### config.mk
export PLATFORM = asap7
export DESIGN_NAME = uart_line_ctrl
export DESIGN_NICKNAME = d
export VERILOG_FILES = /design/src/rtl/uart_line_ctrl_pkg.sv /design/src/rtl/uart_line_store.sv /design/src/rtl/uart_line_ctrl.sv
export SDC_FILE = /design/constraint.sdc
export NUM_CORES = 1
export LEC_CHECK = 0
export ABC_AREA = 1
export ABC_CLOCK_PERIOD_IN_PS = 500
export BUFFER_PORTS_ARGS = -buffer_cell BUFx2_ASAP7_75t_R
export CORE_MARGIN = 2
export CORE_UTILIZATION = 56
export CORNER = WC
export DETAILED_ROUTE_END_ITERATION = 12
export MAX_ROUTING_LAYER = M5
export PLACE_DENSITY = 0.8
export SYNTH_ARGS = -nofsm -noshare
export SYNTH_HDL_FRONTEND = slang
export SYNTH_SLANG_ARGS = --single-unit
export TNS_END_PERCENT = 5
### constraint.sdc
# times in ps, capacitances in fF
create_clock -name clk -period 500 [get_ports clk]
set_input_delay 50 -clock clk [delete_from_list [all_inputs] [get_ports clk]]
set_output_delay 50 -clock clk [all_outputs]
set_load 2 [all_outputs]
### src/rtl/uart_line_ctrl_pkg.sv
// Shared constants, FSM encoding and width helper for the line controller.
package uart_line_ctrl_pkg;

  localparam logic [7:0] CH_BS  = 8'h08;
  localparam logic [7:0] CH_DEL = 8'h7F;
  localparam logic [7:0] CH_CR  = 8'h0D;
  localparam logic [7:0] CH_LF  = 8'h0A;
  localparam logic [7:0] CH_SP  = 8'h20;
  localparam logic [7:0] CH_BEL = 8'h07;

  typedef enum logic [2:0] {
    ST_IDLE   = 3'd0,
    ST_DECODE = 3'd1,
    ST_SEND   = 3'd2,
    ST_GAP    = 3'd3,
    ST_COMMIT = 3'd4,
    ST_HOLD   = 3'd5
  } line_state_t;

  // Bits needed to index 'value' distinct items (minimum 1).
  function automatic int clog2(input int value);
    int r;
    r = 1;
    for (int i = 1; i < 31; i++) begin
      if ((1 << i) < value) r = i + 1;
    end
    return r;
  endfunction

endpackage

### src/rtl/uart_line_store.sv
// Line buffer: synchronous write, combinational read. Contents are not reset.
module uart_line_store
  import uart_line_ctrl_pkg::*;
#(
  parameter int DEPTH  = 32,
  parameter int ADDR_W = clog2(DEPTH)
) (
  input  logic              clk,
  input  logic              wr_en,
  input  logic [ADDR_W-1:0] wr_addr,
  input  logic [7:0]        wr_data,
  input  logic [ADDR_W-1:0] rd_addr,
  output logic [7:0]        rd_data
);

  localparam logic [ADDR_W:0] DEPTH_L = (ADDR_W + 1)'(DEPTH);

  logic [7:0] mem [DEPTH];

  // Write the accepted character at the current line position.
  always_ff @(posedge clk) begin
    if (wr_en) mem[wr_addr] <= wr_data;
  end

  // Addresses past the end (non power-of-two depth) read as zero.
  always_comb begin
    rd_data = 8'h00;
    if ({1'b0, rd_addr} < DEPTH_L) rd_data = mem[rd_addr];
  end

endmodule

### src/rtl/uart_line_ctrl.sv
// Terminal line controller: pops RX bytes, applies line editing, echoes to
// the UART TX and hands completed lines to the consumer via valid/ack.
//
// state     | meaning
// ----------+--------------------------------------------------------------
// ST_IDLE   | wait for an RX byte (only while no line is pending)
// ST_DECODE | classify the byte, update the line, load the echo sequence
// ST_SEND   | present the next sequence byte once TX is ready
// ST_GAP    | one idle cycle so TX can drop tx_ready
// ST_COMMIT | publish line_len and raise line_valid
// ST_HOLD   | line pending until line_ack
module uart_line_ctrl
  import uart_line_ctrl_pkg::*;
#(
  parameter int LINE_MAX = 32,
  parameter int ECHO     = 1,
  parameter int LEN_W    = clog2(LINE_MAX + 1),
  parameter int ADDR_W   = clog2(LINE_MAX)
) (
  input  logic              clk,
  input  logic              resetn,
  input  logic [7:0]        rx_data,
  input  logic              rx_empty,
  output logic              rx_get,
  input  logic              tx_ready,
  output logic              tx_start,
  output logic [7:0]        tx_data,
  output logic              line_valid,
  output logic [LEN_W-1:0]  line_len,
  input  logic              line_ack,
  input  logic [ADDR_W-1:0] line_raddr,
  output logic [7:0]        line_rdata
);

  localparam logic [LEN_W-1:0] LEN_MAX = LEN_W'(LINE_MAX);

  line_state_t      state;
  logic [7:0]       ch;
  logic [LEN_W-1:0] count;
  logic [2:0][7:0]  seq;
  logic [1:0]       seq_len;
  logic [1:0]       seq_idx;
  logic             commit;

  logic             is_print;
  logic             is_bs;
  logic             is_cr;
  logic             has_room;
  logic [2:0][7:0]  dec_seq;
  logic [1:0]       dec_len;
  logic             dec_commit;
  logic             wr_en;

  // Character classification of the latched byte.
  always_comb begin
    is_print = (ch >= 8'h20) && (ch <= 8'h7E);
    is_bs    = (ch == CH_BS) || (ch == CH_DEL);
    is_cr    = (ch == CH_CR);
    has_room = (count < LEN_MAX);
  end

  // Echo/edit sequence that the decoded byte produces.
  always_comb begin
    dec_seq    = '0;
    dec_len    = 2'd0;
    dec_commit = 1'b0;
    if (is_print) begin
      if (!has_room) begin
        dec_seq[0] = CH_BEL;
        dec_len    = 2'd1;
      end else if (ECHO != 0) begin
        dec_seq[0] = ch;
        dec_len    = 2'd1;
      end
    end else if (is_bs) begin
      if ((count != '0) && (ECHO != 0)) begin
        dec_seq = {CH_BS, CH_SP, CH_BS};
        dec_len = 2'd3;
      end
    end else if (is_cr) begin
      dec_seq[0] = CH_CR;
      dec_seq[1] = CH_LF;
      dec_len    = 2'd2;
      dec_commit = 1'b1;
    end
  end

  assign wr_en = (state == ST_DECODE) && is_print && has_room;

  // Strobes are decoded from state so a byte pops in the cycle it is seen and
  // the first echo leaves two cycles after rx_empty falls. rx_get is gated by
  // resetn so it stays low while reset is held, even with RX data waiting.
  assign rx_get   = resetn && (state == ST_IDLE) && !rx_empty && !line_valid;
  assign tx_start = (state == ST_SEND) && tx_ready;
  assign tx_data  = (state == ST_SEND) ? seq[seq_idx] : 8'h00;

  // Line sequencing FSM.
  always_ff @(posedge clk or negedge resetn) begin
    if (!resetn) begin
      state      <= ST_IDLE;
      ch         <= 8'h00;
      count      <= '0;
      seq        <= '0;
      seq_len    <= 2'd0;
      seq_idx    <= 2'd0;
      commit     <= 1'b0;
      line_valid <= 1'b0;
      line_len   <= '0;
    end else begin
      case (state)
        ST_IDLE: begin
          if (!rx_empty && !line_valid) begin
            ch    <= rx_data;
            state <= ST_DECODE;
          end
        end
        ST_DECODE: begin
          seq     <= dec_seq;
          seq_len <= dec_len;
          seq_idx <= 2'd0;
          commit  <= dec_commit;
          if (is_print) begin
            if (has_room) count <= count + LEN_W'(1);
          end else if (is_bs && (count != '0)) begin
            count <= count - LEN_W'(1);
          end
          if (dec_len != 2'd0) state <= ST_SEND;
          else if (dec_commit) state <= ST_COMMIT;
          else                 state <= ST_IDLE;
        end
        ST_SEND: begin
          if (tx_ready) begin
            seq_idx <= seq_idx + 2'd1;
            state   <= ST_GAP;
          end
        end
        ST_GAP: begin
          if (seq_idx < seq_len) begin
            state <= ST_SEND;
          end else begin
            seq_idx <= 2'd0;
            state   <= commit ? ST_COMMIT : ST_IDLE;
          end
        end
        ST_COMMIT: begin
          line_len   <= count;
          line_valid <= 1'b1;
          commit     <= 1'b0;
          state      <= ST_HOLD;
        end
        ST_HOLD: begin
          if (line_ack) begin
            line_valid <= 1'b0;
            count      <= '0;
            state      <= ST_IDLE;
          end
        end
        default: state <= ST_IDLE;
      endcase
    end
  end

  uart_line_store #(
    .DEPTH  (LINE_MAX),
    .ADDR_W (ADDR_W)
  ) u_store (
    .clk     (clk),
    .wr_en   (wr_en),
    .wr_addr (count[ADDR_W-1:0]),
    .wr_data (ch),
    .rd_addr (line_raddr),
    .rd_data (line_rdata)
  );

endmodule

### asap7_excerpts/config.mk
# Some lines of asap7/config.mk
# The design's config.mk overrides what is set with ?=.
export DONT_USE_CELLS          = *x1p*_ASAP7* *xp*_ASAP7*
export DONT_USE_CELLS          += SDF* ICG*
export PLACE_DENSITY ?= 0.60
export MIN_ROUTING_LAYER       ?= M2
export MIN_CLK_ROUTING_LAYER   ?= M4
export MAX_ROUTING_LAYER       ?= M7
### asap7_excerpts/tech.lef
# Some lines of asap7/lef/asap7_tech_1x_201209.lef
LAYER M1
  TYPE ROUTING ;
  DIRECTION VERTICAL ;
  PITCH 0.036 ;
  WIDTH 0.018 ;
END M1
LAYER M2
  TYPE ROUTING ;
  DIRECTION HORIZONTAL ;
  WIDTH 0.018 ;
  PITCH 0.045 0.036 ;
END M2
LAYER M3
  TYPE ROUTING ;
  DIRECTION VERTICAL ;
  PITCH 0.036 ;
  WIDTH 0.018 ;
END M3
LAYER M4
  TYPE ROUTING ;
  DIRECTION HORIZONTAL ;
  PITCH 0.048 ;
  WIDTH 0.024 ;
END M4
LAYER M5
  TYPE ROUTING ;
  DIRECTION VERTICAL ;
  PITCH 0.048 ;
  WIDTH 0.024 ;
END M5
LAYER M6
  TYPE ROUTING ;
  DIRECTION HORIZONTAL ;
  PITCH 0.064 ;
  WIDTH 0.032 ;
END M6
LAYER M7
  TYPE ROUTING ;
  DIRECTION VERTICAL ;
  PITCH 0.064 ;
  WIDTH 0.032 ;
  TYPE ROUTING ;
  DIRECTION VERTICAL ;
END M7
# Some lines of asap7/lef/asap7sc7p5t_28_R_1x_220121a.lef
SITE asap7sc7p5t
  CLASS CORE ;
  SIZE 0.054 BY 0.270 ;
END asap7sc7p5t
### asap7_excerpts/setRC.tcl
# Some lines of asap7/setRC.tcl
# Resistance in kohm and capacitance in fF, per um of wire. Final timing uses extracted values instead.
set_layer_rc -layer M2 -resistance 4.62311E-02 -capacitance 1.84542E-01
set_layer_rc -layer M3 -resistance 3.63251E-02 -capacitance 1.53955E-01
set_layer_rc -layer M4 -resistance 2.03083E-02 -capacitance 1.89434E-01
set_layer_rc -layer M5 -resistance 1.93005E-02 -capacitance 1.71593E-01
set_layer_rc -layer M6 -resistance 1.18619E-02 -capacitance 1.76146E-01
set_layer_rc -layer M7 -resistance 1.25311E-02 -capacitance 1.47030E-01
set_wire_rc -signal -resistance 3.23151E-02 -capacitance 1.73323E-01
set_wire_rc -clock -resistance 5.13971E-02 -capacitance 1.44549E-01
### asap7_excerpts/cells.lib
/* Parts of the Liberty data used for synthesis and timing (excerpt, values as in the source). It
   holds, for a selection of cell families, the type with the most instances after synthesis of the
   first run. Some cells of the worst setup path after layout of the first run are included. Some of
   that path's arcs have their delay table, in full. Where several tables fit an arc's edges, the
   slowest sets its delay; tables that set no delay on this path are left out. The other tables are
   samples, cut to their first index points. All files have the units and conditions of the first.
   Everything else is left out. */
/* asap7/lib/NLDM/asap7sc7p5t_AO_RVT_SS_nldm_211120.lib.gz */
library (asap7sc7p5t_AO_RVT_SS_nldm_211120) {
  delay_model : table_lookup;
  capacitive_load_unit (1,ff);
  leakage_power_unit : "1pW";
  time_unit : "1ps";
  voltage_unit : "1V";
  nom_temperature : 100;
  nom_voltage : 0.63;
  operating_conditions (PVT_0P63V_100C) {
    process : 1;
    temperature : 100;
    voltage : 0.63;
  }
  lu_table_template (delay_template_7x7_x1) {
    variable_1 : input_net_transition;
    variable_2 : total_output_net_capacitance;
  }
  cell (AO21x1_ASAP7_75t_R) {
    area : 0.08748;
    leakage_power () {
      value : 1595.57;
    }
    pin (Y) {
      direction : output;
      function : "(A1 * A2) + (B)";
      timing () {
        related_pin : "B";
        timing_sense : positive_unate;
        timing_type : combinational;
        when : "(!A1 * A2)";
        cell_fall (delay_template_7x7_x1) {
          index_1 ("5, 10, 20, 40, 80, 160, 320");
          index_2 ("0.72, 1.44, 2.88, 5.76, 11.52, 23.04, 46.08");
          values ( \
            "31.2939, 35.9284, 43.8623, 58.3496, 86.4216, 142.189, 253.517", \
            "32.5565, 37.1781, 45.1118, 59.6041, 87.6796, 143.442, 254.774", \
            "34.9007, 39.5338, 47.4676, 61.9615, 90.0488, 145.816, 257.153", \
            "39.6074, 44.2429, 52.202, 66.7101, 94.7986, 150.574, 261.908", \
            "46.4002, 51.3717, 59.6695, 74.382, 102.516, 158.295, 269.628", \
            "56.1711, 61.4026, 69.9784, 84.9869, 113.421, 169.265, 280.581", \
            "69.7435, 75.4813, 84.6152, 100.108, 128.731, 184.926, 296.471" \
          );
        }
      }
    }
    pin (A1) {
      direction : input;
      capacitance : 0.514506;
      rise_capacitance : 0.514506;
      fall_capacitance : 0.50706;
    }
    pin (A2) {
      direction : input;
      capacitance : 0.528252;
      rise_capacitance : 0.528014;
      fall_capacitance : 0.528252;
    }
    pin (B) {
      direction : input;
      capacitance : 0.529141;
      rise_capacitance : 0.525341;
      fall_capacitance : 0.529141;
    }
  }
}
/* asap7/lib/NLDM/asap7sc7p5t_SEQ_RVT_SS_nldm_220123.lib */
library (asap7sc7p5t_SEQ_RVT_SS_nldm_220123) {
  power_lut_template (passive_power_template_7x1) {
    variable_1 : input_transition_time;
  }
  cell (DFFHQNx1_ASAP7_75t_R) {
    area : 0.2916;
    leakage_power () {
      value : 3148.24;
    }
    pin (QN) {
      direction : output;
      function : "IQN";
    }
    pin (CLK) {
      direction : input;
      capacitance : 0.446638;
      rise_capacitance : 0.446567;
      fall_capacitance : 0.446638;
      internal_power () {
        when : "(!D * !QN)";
        fall_power (passive_power_template_7x1) {
          index_1 ("5, 10, 20");
          values ( \
            "0.451302, 0.449199, 0.445102" \
          );
        }
      }
    }
    pin (D) {
      direction : input;
      capacitance : 0.524726;
      rise_capacitance : 0.524726;
      fall_capacitance : 0.518657;
    }
    ff (IQN,IQNN) {
      clocked_on : "CLK";
      next_state : "!D";
    }
  }
}
/* asap7/lib/NLDM/asap7sc7p5t_SIMPLE_RVT_SS_nldm_211120.lib.gz */
library (asap7sc7p5t_SIMPLE_RVT_SS_nldm_211120) {
  lu_table_template (delay_template_7x7_x1) {
    variable_1 : input_net_transition;
    variable_2 : total_output_net_capacitance;
  }
  cell (AND2x2_ASAP7_75t_R) {
    area : 0.08748;
    pin (Y) {
      direction : output;
      function : "(A * B)";
      timing () {
        related_pin : "B";
        timing_sense : positive_unate;
        timing_type : combinational;
        cell_fall (delay_template_7x7_x1) {
          index_1 ("5, 10, 20, 40, 80, 160, 320");
          index_2 ("1.44, 2.88, 5.76, 11.52, 23.04, 46.08, 92.16");
          values ( \
            "28.4799, 33.1928, 41.1152, 55.6228, 83.7529, 139.663, 251.243", \
            "30.1334, 34.8366, 42.7967, 57.3146, 85.4659, 141.352, 252.937", \
            "33.7086, 38.4094, 46.3877, 60.9097, 89.1309, 145.002, 256.54", \
            "40.9098, 45.5245, 53.4123, 67.8477, 96.0312, 151.862, 263.44", \
            "52.0512, 57.0897, 65.2995, 79.9126, 107.983, 163.351, 274.894", \
            "67.3305, 72.7524, 81.4372, 96.4364, 124.595, 180.207, 290.629", \
            "87.5312, 93.6967, 103.125, 118.586, 147.11, 203.057, 314.595" \
          );
        }
      }
    }
    pin (A) {
      direction : input;
      capacitance : 0.447496;
      rise_capacitance : 0.447496;
      fall_capacitance : 0.437154;
    }
    pin (B) {
      direction : input;
      capacitance : 0.490388;
      rise_capacitance : 0.489888;
      fall_capacitance : 0.490388;
    }
  }
  cell (NOR2x1_ASAP7_75t_R) {
    area : 0.08748;
    leakage_power () {
      value : 1352.53;
    }
    pin (Y) {
      direction : output;
      function : "(!A * !B)";
    }
    pin (A) {
      direction : input;
      capacitance : 0.940205;
      rise_capacitance : 0.913092;
      fall_capacitance : 0.940205;
    }
    pin (B) {
      direction : input;
      capacitance : 0.955654;
      rise_capacitance : 0.955654;
      fall_capacitance : 0.953931;
    }
  }
}
# Cells and area after synthesis of the first run, for the excerpt's cell types
[synth_cells_by_type] cell="NOR2x1" n=283 total_area_um2=24.757
[synth_cells_by_type] cell="DFFHQNx1" n=256 total_area_um2=74.650
[synth_cells_by_type] cell="AO21x1" n=237 total_area_um2=20.733
[synth_cells_by_type] cell="AND2x2" n=43 total_area_um2=3.762
[synth_cells_by_type] cell="types not in the excerpt (34)" n=795 total_area_um2=84.477
[synth_cells_by_type] cell="total" n=1614 total_area_um2=208.377

# Slew, load and delay along the final worst setup path of the first run
# With extracted wires. A load is pins plus wire; the timer also models wire resistance, so a delay can differ from the table's value at that load.
[layout_launch] path_kind="register to output" launch_clock_arrival_ps=138.4
[layout_path_arcs] cell="DFFHQNx1" arc="CLK to QN" edges="rise to rise" input_wire_delay_ps=0.0 input_slew_ps=21.0 fanout=2 output_load_fF=2.03 arc_delay_ps=87.4 t_out_ps=225.8
[layout_path_arcs] cell="NOR2x1" arc="A to Y" edges="rise to fall" input_wire_delay_ps=0.1 input_slew_ps=47.6 fanout=1 output_load_fF=0.62 arc_delay_ps=24.7 t_out_ps=250.6
[layout_path_arcs] cell="AO21x1" arc="B to Y" edges="fall to fall" input_wire_delay_ps=0.0 input_slew_ps=34.3 fanout=1 output_load_fF=0.56 arc_delay_ps=37.2 t_out_ps=287.9
[layout_path_arcs] cell="AO21x1" arc="A1 to Y" edges="fall to fall" input_wire_delay_ps=0.0 input_slew_ps=16.7 fanout=1 output_load_fF=1.99 arc_delay_ps=40.5 t_out_ps=328.4
[layout_path_arcs] cell="OA21x2" arc="A2 to Y" edges="fall to fall" input_wire_delay_ps=0.6 input_slew_ps=28.9 fanout=1 output_load_fF=0.67 arc_delay_ps=40.2 t_out_ps=369.1
[layout_path_arcs] cell="OR3x1" arc="A to Y" edges="fall to fall" input_wire_delay_ps=0.1 input_slew_ps=16.3 fanout=1 output_load_fF=0.59 arc_delay_ps=41.4 t_out_ps=410.6
[layout_path_arcs] cell="AND2x2" arc="B to Y" edges="fall to fall" input_wire_delay_ps=0.0 input_slew_ps=17.5 fanout=1 output_load_fF=1.82 arc_delay_ps=34.0 t_out_ps=444.6
[layout_path_arcs] cell="BUFx6f" arc="A to Y" edges="fall to fall" input_wire_delay_ps=0.3 input_slew_ps=17.5 fanout=1 output_load_fF=2.25 arc_delay_ps=27.1 t_out_ps=472.1
[layout_path_end] t_arrival_ps=472.3 required_time_ps=450.0 path_slack_ps=-22.3

==> results of run 1 <==
## layer usage
| layer | wire (um) | vias up | global-route usage (%) |
|---|---|---|---|
| M2 | 1690 | 7943 | 23.5 |
| M5 | 76 | 0 | 1.49 |
| M4 | 502 | 76 | 1.95 |
| M1 | - | 5589 | - |
| M3 | 2140 | 896 | 19.3 |
| M7 | 0 | - | - |
| M6 | 0 | 0 | - |
## synthesized netlist by cell type, drive strengths merged (2+ instances only)
cell       count
BUF          125
AND3          18
OAI21         11
AO32           2
INV          123
NAND2         42
AND2          43
DFFASRHQN     38
AND4           3
AOI21         35
OA21         225
OA211          3
AO21         279
DFFHQN       256
XOR2           6
AO221          4
AO22           8
OA22           6
NOR2         301
OAI22          2
OR3           77
## kinds of logic after synthesis
family,Yosys count,synth area share [%]
adder cells (fa/ha/maj),2,0.161
XOR/XNOR,6,0.462
buffers and inverters,248,8.10
AO/OA/AOI/OAI,575,27.2
AND/OR/NAND/NOR,487,21.3
flip-flops,294,42.7
other,2,0.0420
## state kept, by name, summed over array words and instances, names as in the netlist
signal,count
u_store.mem,256
seq,9
ch,8
count,6
line_len,6
state,3
seq_idx,2
seq_len,2
commit,1
line_valid,1
## critical path: cells and delay by family (launching register included)
| family | cells | cell delay [ps] |
|---|---|---|
| buf+inv | 1 | 27 |
| simple gates | 3 | 100 |
| flops | 1 | 87 |
| compound gates | 3 | 118 |
## cells in the final DEF, fill, tap and decap left out, types with 4 or more instances in the layout
cell type | Yosys | routed
AND2x2 | 43 | 41
AND3x1 | 17 | 14
AO21x1 | 237 | 237
AO21x2 | 42 | 42
AO221x1 | 4 | 4
AO22x1 | 8 | 8
AOI21x1 | 35 | 35
BUFx2 | 81 | 154
BUFx3 | 28 | 24
BUFx4 | 1 | 6
BUFx4f | 0 | 9
BUFx5 | 0 | 4
BUFx6f | 8 | 27
BUFx8 | 0 | 34
DFFASRHQNx1 | 38 | 38
DFFHQNx1 | 256 | 256
INVx1 | 121 | 118
INVx3 | 1 | 5
NAND2x1 | 36 | 35
NAND2x2 | 6 | 7
NOR2x1 | 283 | 283
NOR2x2 | 18 | 19
OA21x2 | 225 | 225
OA22x2 | 6 | 6
OAI21x1 | 11 | 11
OR3x1 | 77 | 76
TIEHIx1 | 1 | 38
XOR2x2 | 6 | 6
## layout make-up
| type | count | area [sq um] |
|---|---|---|
| flip-flops and latches | 294 | 89.1 |
| clock inverters | 3 | 0.190 |
| multi-input cells | 1071 | 103 |
| repair buffers | 198 | 17.0 |
| well taps | 140 | 4.08 |
| inverters | 123 | 5.54 |
| fillers | 1791 | 134 |
| tie cells | 39 | 1.71 |
| clock buffers | 63 | 8.95 |
## through the flow
step | hold WS [ps] | TNS, ps | total power (uW)
4_1_cts | 7.48 | -175 | 1080
2_1_floorplan | 21.8 | -982 | 619
6_report | 13.4 | -118 | 1080
5_1_grt | 10.9 | -1402 | 1100
3_3_place_gp | 78.1 | 0 | 638
3_5_place_dp | 78.8 | 0 | 638
## repair_timing
| item | 4_1_cts | 5_1_grt |
|---|---|---|
| hold endpoints to repair | 49 | 0 |
| pin swaps | 3 | 52 |
| hold buffers | 30 | 0 |
| resized for setup | 16 | 24 |
| setup buffers | 6 | 39 |
| setup endpoints to repair | 43 | 204 |
| gates cloned | 0 | 1 |
## how the worst max path moves through the flow
stage / slack [ps] / start / to
3_3_place_gp: 11 / ch[6]$_DFFE_PN0P_ / count[5]$_DFFE_PN0P_
2_1_floorplan: -22 / ch[4]$_DFFE_PN0P_ / u_store.mem[1][6]$_DFFE_PP_
3_5_place_dp: 3 / ch[4]$_DFFE_PN0P_ / u_store.mem[19][0]$_DFFE_PP_
5_1_grt: -40 / u_store.mem[12][6]$_DFFE_PP_ / line_rdata[6]
6_report: -22 / u_store.mem[12][6]$_DFFE_PP_ / line_rdata[6]
4_1_cts: -26 / u_store.mem[12][6]$_DFFE_PP_ / line_rdata[6]
## report_power, final
group / switching (uW) / internal (uW) / total, uW / leakage (uW)
clock: 193 / 256 / 450 / 0.163
combinational: 54.4 / 48.5 / 105 / 1.98
sequential: 0.716 / 522 / 523 / 0.881
==> metrics.txt, run 1 <==
outcome=finished, violations left; failing checks=setup timing; Worst-Margin Slew=253 ps; crit-path max FO=2; Die ar.=542 sq um; Die Ht=23.3 um; Worst Path Arrival=472 ps; CTS root buffer=BUFx4; IO buf count=41; largest stage delay on the critical path=87 ps; die width=23.3 um; post-synthesis sequential area ratio=42.7%; synthesized instance count=1,614; ys flop type=DFFHQNx1; fraction of registers with async set/reset=12.9%; Cell Chain, Critical Path=NOR2x1 > AO21x1 > AO21x1 > OA21x2 > OR3x1 > AND2x2 > BUFx6f; Finish-stage setup viols=12; cell area after synthesis=208 sq um; Synth area leader=DFFHQNx1; CTS buffer count=37; skew final=10.3 ps; DP Cell Count=1,789; Area Growth Syn to Fin=10.1%; RR Endpoint=count[5]$_DFFE_PN0P_; core area=363 sq um; final weighted congestion in routability-driven placement=0.625; FMAX=1910 MHz; most frequent CP cell=AO21x1; DR pass1 iterations=4; Tot GR Track Use=12.4%; Synth cell types=38; antenna diode instance count=0; first-pass GRT wire length=6.73 mm; min cycle time layout=522 ps; Slowest cell on crit path=DFFHQNx1; final wirelength=4.42 mm; Worst Hold Class=input pin to asynchronous set/reset pin; TritonCTS Sinks=294; crit end category=primary output; largest net degree at the start of global routing=54; Yosys reg bits=294; fin nets=1,783; post-DR vias/cell=7.51; vias in the first global route=12.9k; crit path kind=register to primary output; DRC Markers=0; Max-Cap Viols=0; Finished Core Util=63.2%; worst-case reg-to-reg path depth=11; H-tree depth=2; Initial Util=57.4%; Pwr Density=4700 nW/um^2; fin. max-slew vios=0; r2r setup slk=-6 ps; share of the synthesized area in the top cell type=35.8%; Pleak=3.02 uW; crit share post-route=104%; Mean Syn Cell Area=0.129 sq um; final non-filler cell total=1,931; TritonCTS clock tree=done; final instance area=229 sq um; Rel. slew slack=21.1%; Hold Violations, Final=0; post-place setup slack=2.81 ps; CTS clk-pin slew, worst paths=23 ps; row count=70; worst ir drop on vdd=0.00190 V; total gr overflow=0; Vias=14.5k; share of layout cells above drive strength 1=35.0%; total I/O pin count=43; Avg WL per Cell=2.29 um; Worst-Skew Late Latency=140 ps; Detail Route Antenna Nets=0; clk buf depth=3; Iter 0 DRT Violations=346; Critical Path RT=450 ps; Synth warnings=1; CP Launch Type=register; RSZ-0062 raised after global routing=true; Post-DP Area=214 sq um; DP Wirelength=2.86 mm; Synth area leaders=DFFHQNx1, NOR2x1, OA21x2; Final WS setup=-22.3 ps; worst reg2reg path startpoint=ch[4]$_DFFE_PN0P_
(Power assumes the default switching activity.)
==> inputs of run 2 (changes only) <==
Settings changed: CORE_UTILIZATION 56 to 45, PLACE_DENSITY 0.8 to 0.67, RECOVER_POWER set to 100.
==> run 2 against run 1 <==
The flow still finishes with violations (setup timing). Sequential cell count is the same. Clock skew grew 0.59 ps. Die area grew 20%. Sequential share of layout area grew 0.52 points. Clock power shrank 3%. Worst hold slack lost 3.5 ps. First-iteration DRC count grew 7.5%. Final cell count shrank 1.9%. Global-route usage shrank 1.7 points. Wire length grew 5.0%. Critical endpoint is now u_store.mem[27][5]$_DFFE_PP_. Largest power group unchanged.
==> metrics.txt, run 2 (same netlist as run 1, synthesis figures left out) <==
outcome=finished, violations left; failing checks=setup timing; top flop regs=u_store.mem (256), seq (9), ch (8); Die ar.=651 sq um (+20%); Rel. slew slack=36.4% (+15 points); final non-filler cell total=1,895 (-1.9%); FMAX=1990 MHz (+4.1%); crit share post-route=100% (-4.1 points); DR pass1 iterations=4 (unchanged); Pleak=2.97 uW (-1.9%); Worst-Margin Slew=203 ps (-49.1 ps); post-DR vias/cell=7.42 (-1.2%); first-pass GRT wire length=6.86 mm (+1.9%); final instance area=226 sq um (-1.3%); Die Ht=25.5 um (+9.6%); die width=25.5 um (+9.6%); DP Cell Count=1,815 (+1.5%); M4 WL=431 um (-14%); Worst Path Arrival=614 ps (+142 ps); TritonCTS Sinks=294 (unchanged); crit path kind=register to register; register area=89.1 sq um (unchanged); Hold Violations, Final=0 (unchanged); skew final=10.9 ps (+0.595 ps); worst ir drop on vdd=0.00325 V (+71%); M3 routed WL=2.17 mm (+1.3%); commonest non-fill, non-tap cell in the layout=NOR2x1; CP Launch Type=register; row count=79 (+13%); Max-Cap Viols=0 (unchanged); Vias=14.1k (-3.1%); Iter 0 DRT Violations=372 (+7.5%); final weighted congestion in routability-driven placement=0.610 (-2.4%); CTS buffer count=18 (-51%); clk buf depth=3 (unchanged); CTS root buffer=BUFx8; CTS clk-pin slew, worst paths=22 ps (about the same); fin nets=1,744 (-2.2%); crit end category=register; Detail Route Antenna Nets=0 (unchanged); TritonCTS clock tree=done; IO buf count=41 (unchanged); DRC Markers=0 (unchanged); core area=457 sq um (+26%); Initial Util=45.6% (-12 points); Finish-stage setup viols=7 (-5); Pwr Density=4710 nW/um^2 (+0.33%); DP Wirelength=2.99 mm (+4.9%); Critical Path RT=612 ps (+162 ps); M2 wire length=1.98 mm (+17%); Filler cells=2,323 (+30%); share of layout cells above drive strength 1=32.3% (-2.7 points); area of the multi-input gates=103 sq um (about the same); largest net degree at the start of global routing=39 (-28%); H-tree depth=1 (-1); fin. max-slew vios=0 (unchanged); Area Growth Syn to Fin=8.67%; min cycle time layout=502 ps (-20.4 ps); vias in the first global route=12.2k (-5.1%); r2r setup slk=-2 ps (+4 ps); commonest cells after routing, fill and taps aside=NOR2x1, DFFHQNx1, AO21x1; Final WS setup=-1.89 ps (+20.4 ps); antenna diode instance count=0 (unchanged); RSZ-0062 raised after global routing=true; Post-DP Area=215 sq um (+0.57%); Worst Hold Class=input pin to register; final wirelength=4.64 mm (+5.0%); most flop-heavy register=u_store.mem; Finished Core Util=49.5% (-14 points); Tot GR Track Use=10.7% (-1.7 points); total I/O pin count=43 (unchanged); crit-path max FO=15 (+13); Avg WL per Cell=2.45 um (+7.0%); Largest register FFs=256 (unchanged); Worst-Skew Late Latency=123 ps (-17 ps); total gr overflow=0 (unchanged)
==> run 2: routing by layer <==
layer  part of all wire, %  global-route usage [%]
M7                       0                       -
M6                       0                       -
M5                     1.3                   0.922
M4                     9.3                    1.41
M3                      47                    16.0
M2                      43                    21.5
==> run 2: where the power goes <==
group / internal [uW] / total, uW / switching, uW
Sequential: 522 / 523 / 0.799
Clock: 247 / 438 / 191
Combinational: 48.2 / 105 / 55.1
Total: 817 / 1070 / 247
==> run 2: layout make-up <==
class | count | area share (%)
clock inverter | 1 | 0.0515
sequential | 294 | 39.3
tap | 158 | 2.03
timing repair buffer | 175 | 6.59
tie | 39 | 0.753
multi-input combinational | 1074 | 45.4
inverter | 123 | 2.44
clock buffer | 31 | 3.37
==> run 2: path summary, 6_finish.rpt <==
| check | start | end | cells after the start |
|---|---|---|---|
| worst max-delay path | ch[5]$_DFFE_PN0P_ | u_store.mem[27][5]$_DFFE_PP_ | 9 |
| worst min-delay path | tx_ready | state[0]$_DFFE_PN0P_ | 3 |
| worst max register to register | ch[5]$_DFFE_PN0P_ | u_store.mem[27][5]$_DFFE_PP_ | 9 |
| worst min register to register | u_store.mem[26][7]$_DFFE_PP_ | u_store.mem[26][7]$_DFFE_PP_ | 1 |
| max in group asynchronous | resetn | seq[13]$_DFFE_PN0P_ | 4 |
| min in group asynchronous | resetn | line_len[4]$_DFFE_PN0P_ | 4 |
==> run 2: stage by stage <==
| stage | total power (uW) | hold WS [ps] | worst slack, ps | TNS, ps |
|---|---|---|---|---|
| global placement | 641 | 70.4 | 10.6 | 0 |
| finish | 1070 | 9.86 | -1.89 | -9.19 |
| floorplan | 619 | 21.8 | -22.0 | -982 |
| CTS | 1070 | 4.54 | -7.84 | -177 |
| global route | 1090 | 4.31 | -18.0 | -814 |
| detailed placement | 641 | 72.6 | -2.23 | -15.1 |
==> run 2: worst max-delay path, cell delays in order (launching register included) <==
cell and delay (ps):
DFFASRHQNx1 110, NOR2x1 38, AND2x2 42, AOI21x1 35
AND3x4 59, NAND2x1 24, BUFx3 45, NOR2x2 60
NOR2x1 32, AO21x1 37
==> run 2: timing repair <==
item | 4_1_cts | 5_1_grt
pin swaps | 2 | 15
endpoints found under the hold margin | 23 | 0
setup endpoints to repair | 158 | 212
gates cloned | 0 | 5
hold buffers | 21 | 0
resized for setup | 16 | 20
setup buffers | 6 | 16
==> inputs of run 3 (changes only) <==
Settings changed: SYNTH_HIERARCHICAL set to 1, SYNTH_MINIMUM_KEEP_SIZE set to 0.
==> run 3 against run 2 <==
The run still ends with setup timing unresolved. Synthesized cell count increased by 20%. Sequential cell count unchanged. Final cell count increased by 18%. Fmax decreased by 0.45%. Sequential power increased by 79%. Power increased by 110%. Critical path depth unchanged. Global-route usage decreased by 0.71 points.
==> metrics.txt, run 3 <==
outcome=finished, violations left; failing checks=setup timing; DR pass1 iterations=4 (unchanged); die width=26.9 um (+5.3%); vias in the first global route=13.9k (+13%); antenna diode instance count=0 (unchanged); H-tree depth=1 (unchanged); RSZ-0062 raised after global routing=true; TritonCTS clock tree=done; Avg WL per Cell=2.13 um (-13%); CP Buf/Inv Count=3 (+2); total I/O pin count=43 (unchanged); Post-synth top cells=INVx1, NOR2x1, NAND2x1, DFFHQNx1, AO21x1; most frequent CP cell=BUFx2; IO buf count=41 (unchanged); min cycle time layout=504 ps (+2.28 ps); CP Launch Type=register; final instance area=254 sq um (+12%); crit-path leading delay family=simple AND/OR/NAND/NOR gates; crit share post-route=101% (+0.46 points); Synth area leaders=DFFHQNx1, NOR2x1, NAND2x1; Worst Hold Class=input pin to register; Mean Syn Cell Area=0.121 sq um (-6.1%); most common cell in the netlist=INVx1; Cell Chain, Critical Path=BUFx2 > BUFx2 > AND4x1 > NAND2x1 > AOI21x1 > OAI21x1 > NOR2x1 > INVx2 > OAI22x1; CTS root buffer=BUFx8; synthesized instance count=1,941 (+20%); Yosys reg bits=294 (unchanged); worst ir drop on vdd=0.00317 V (-2.3%); Slowest cell on crit path=DFFASRHQNx1; crit end category=register; final non-filler cell total=2,240 (+18%); Post-DP Area=239 sq um (+11%); cell area after synthesis=235 sq um (+13%); Synth cell types=42 (+11%); share of layout cells above drive strength 1=18.5% (-14 points); fraction of registers with async set/reset=12.9% (unchanged); Synth area leader=DFFHQNx1; Vias=15.3k (+9.1%); Die Ht=26.9 um (+5.3%); Die ar.=722 sq um (+11%); Worst-Margin Slew=260 ps (+56.7 ps); crit-path max FO=8 (-7); clk buf depth=3 (unchanged); Largest register FFs=256 (unchanged); Final WS setup=-4.17 ps (-2.28 ps); commonest non-fill, non-tap cell in the layout=INVx1; FMAX=1980 MHz (-0.45%); Iter 0 DRT Violations=259 (-30%); Max-Cap Viols=0 (unchanged); most flop-heavy register=u_store/mem; final weighted congestion in routability-driven placement=0.610 (about the same); DRC Markers=0 (unchanged); first-pass GRT wire length=7.30 mm (+6.3%); post-DR vias/cell=6.85 (-7.7%); M3 routed WL=2.34 mm (+7.9%); final wirelength=4.77 mm (+2.9%); Worst-Skew Late Latency=131 ps (+8 ps); Hold Violations, Final=0 (unchanged); Pwr Density=8930 nW/um^2 (+90%); Detail Route Antenna Nets=0 (unchanged); M4 WL=349 um (-19%); M2 wire length=2.01 mm (+1.9%); TritonCTS Sinks=294 (unchanged); Finish-stage setup viols=2 (-5); total gr overflow=0 (unchanged); fin. max-slew vios=0 (unchanged); CTS clk-pin slew, worst paths=23 ps (about the same); DP Cell Count=2,136 (+18%); fin nets=2,078 (+19%); Tot GR Track Use=9.98% (-0.71 points); DP Wirelength=3.25 mm (+8.6%); commonest cells after routing, fill and taps aside=INVx1, NAND2x1, NOR2x1; row count=84 (+6.3%); Initial Util=45.5% (-0.063 points); largest net degree at the start of global routing=41 (+5.1%); share of the synthesized area in the top cell type=31.7% (-4.1 points); Worst Path Arrival=598 ps (-16 ps); skew final=15.9 ps (+4.95 ps); ys flop type=DFFHQNx1; CTS buffer count=19 (+1); total negative setup slack=-6.10 ps (+3.08 ps); top flop regs=u_store/mem (256), seq (9), ch (8); crit path kind=register to register; Rel. slew slack=18.7% (-18 points); Synth warnings=33 (+32); Area Growth Syn to Fin=7.80%; Critical Path RT=594 ps (-18 ps); Pleak=3.25 uW (+9.5%); core area=517 sq um (+13%); largest stage delay on the critical path=106 ps (-4 ps); post-synthesis sequential area ratio=37.9% (-4.9 points)
[run 3: path summary, 6_finish.rpt]
path	from	endpoint	slack, ps	cells past startpoint
worst max-delay path	ch[5]$_DFFE_PN0P_	count[3]$_DFFE_PN0P_	-4	9
worst min-delay path	rx_data[5]	ch[5]$_DFFE_PN0P_	8	4
worst max register to register	ch[5]$_DFFE_PN0P_	count[3]$_DFFE_PN0P_	-4	9
worst min register to register	seq_len[1]$_DFFE_PN0P_	seq_len[1]$_DFFE_PN0P_	89	1
max in group asynchronous	resetn	count[2]$_DFFE_PN0P_	416	3
min in group asynchronous	resetn	seq_idx[0]$_DFFE_PN0P_	21	3
[run 3: cell type report]
type                       count  area, sq um
sequential                   294         89.1
clock inverter                 7         1.22
tie                           39         1.71
clock buffer                  27         6.59
inverter                     307         13.9
tap                          168         4.90
fill                        2715          263
multi-input combinational   1219          119
timing repair buffer         179         17.2
[run 3: repair_timing]
item / 4_1_cts / 5_1_grt
endpoints found under the setup margin: 237 / 259
gates cloned: 1 / 5
hold buffers: 23 / 1
resized for setup: 6 / 14
pin swaps: 14 / 26
setup buffers: 14 / 26
endpoints found under the hold margin: 34 / 1
[run 3: logic make-up after synthesis]
family                     count (synthesis)  synth area share (%)
buffers and inverters                    429                  11.8
other                                      2                0.0372
AOI/OAI and AO/OA                        555                  24.4
adders and majority gates                  2                 0.143
and+or+nand+nor                          654                  25.4
xor gates and xnor gates                   5                 0.341
DFF                                      294                  37.9
[run 3: worst register-to-register path, stage delays in order, from the launching register on]
cell and delay, ps:
DFFASRHQNx1 106, BUFx2 41, BUFx2 28, AND4x1 70, NAND2x1 26, AOI21x1 34, OAI21x1 53, NOR2x1 59
INVx2 28, OAI22x1 24
[run 3: stage by stage]
stage	hold WS, ps	setup WS, ps	util, %	total power (uW)
CTS	1.33	-10.3	48.3	2270
detailed placement	88.9	-6.29	46.2	1840
global placement	87.7	3.68	46.2	1830
finish	7.99	-4.17	49.1	2260
floorplan	21.8	-43.5	-	1690
global route	0.205	-24.3	49.1	2340
[run 3: per-layer routing]
metal	up-vias	share of wire, %	track usage (%)
M1	6207	-	-
M2	8483	42	18.7
M3	601	49	16.0
M4	51	7.3	1.45
M5	0	1.4	0.813
M6	0	0	-
M7	-	0	-
[run 3: power breakdown]
part           internal [uW]  switching, uW  total, uW  leakage, uW
Clock                    220            207        428        0.154
Combinational            356            544        902         2.34
Sequential               871           62.5        934        0.759
Total                   1450            814       2260         3.25
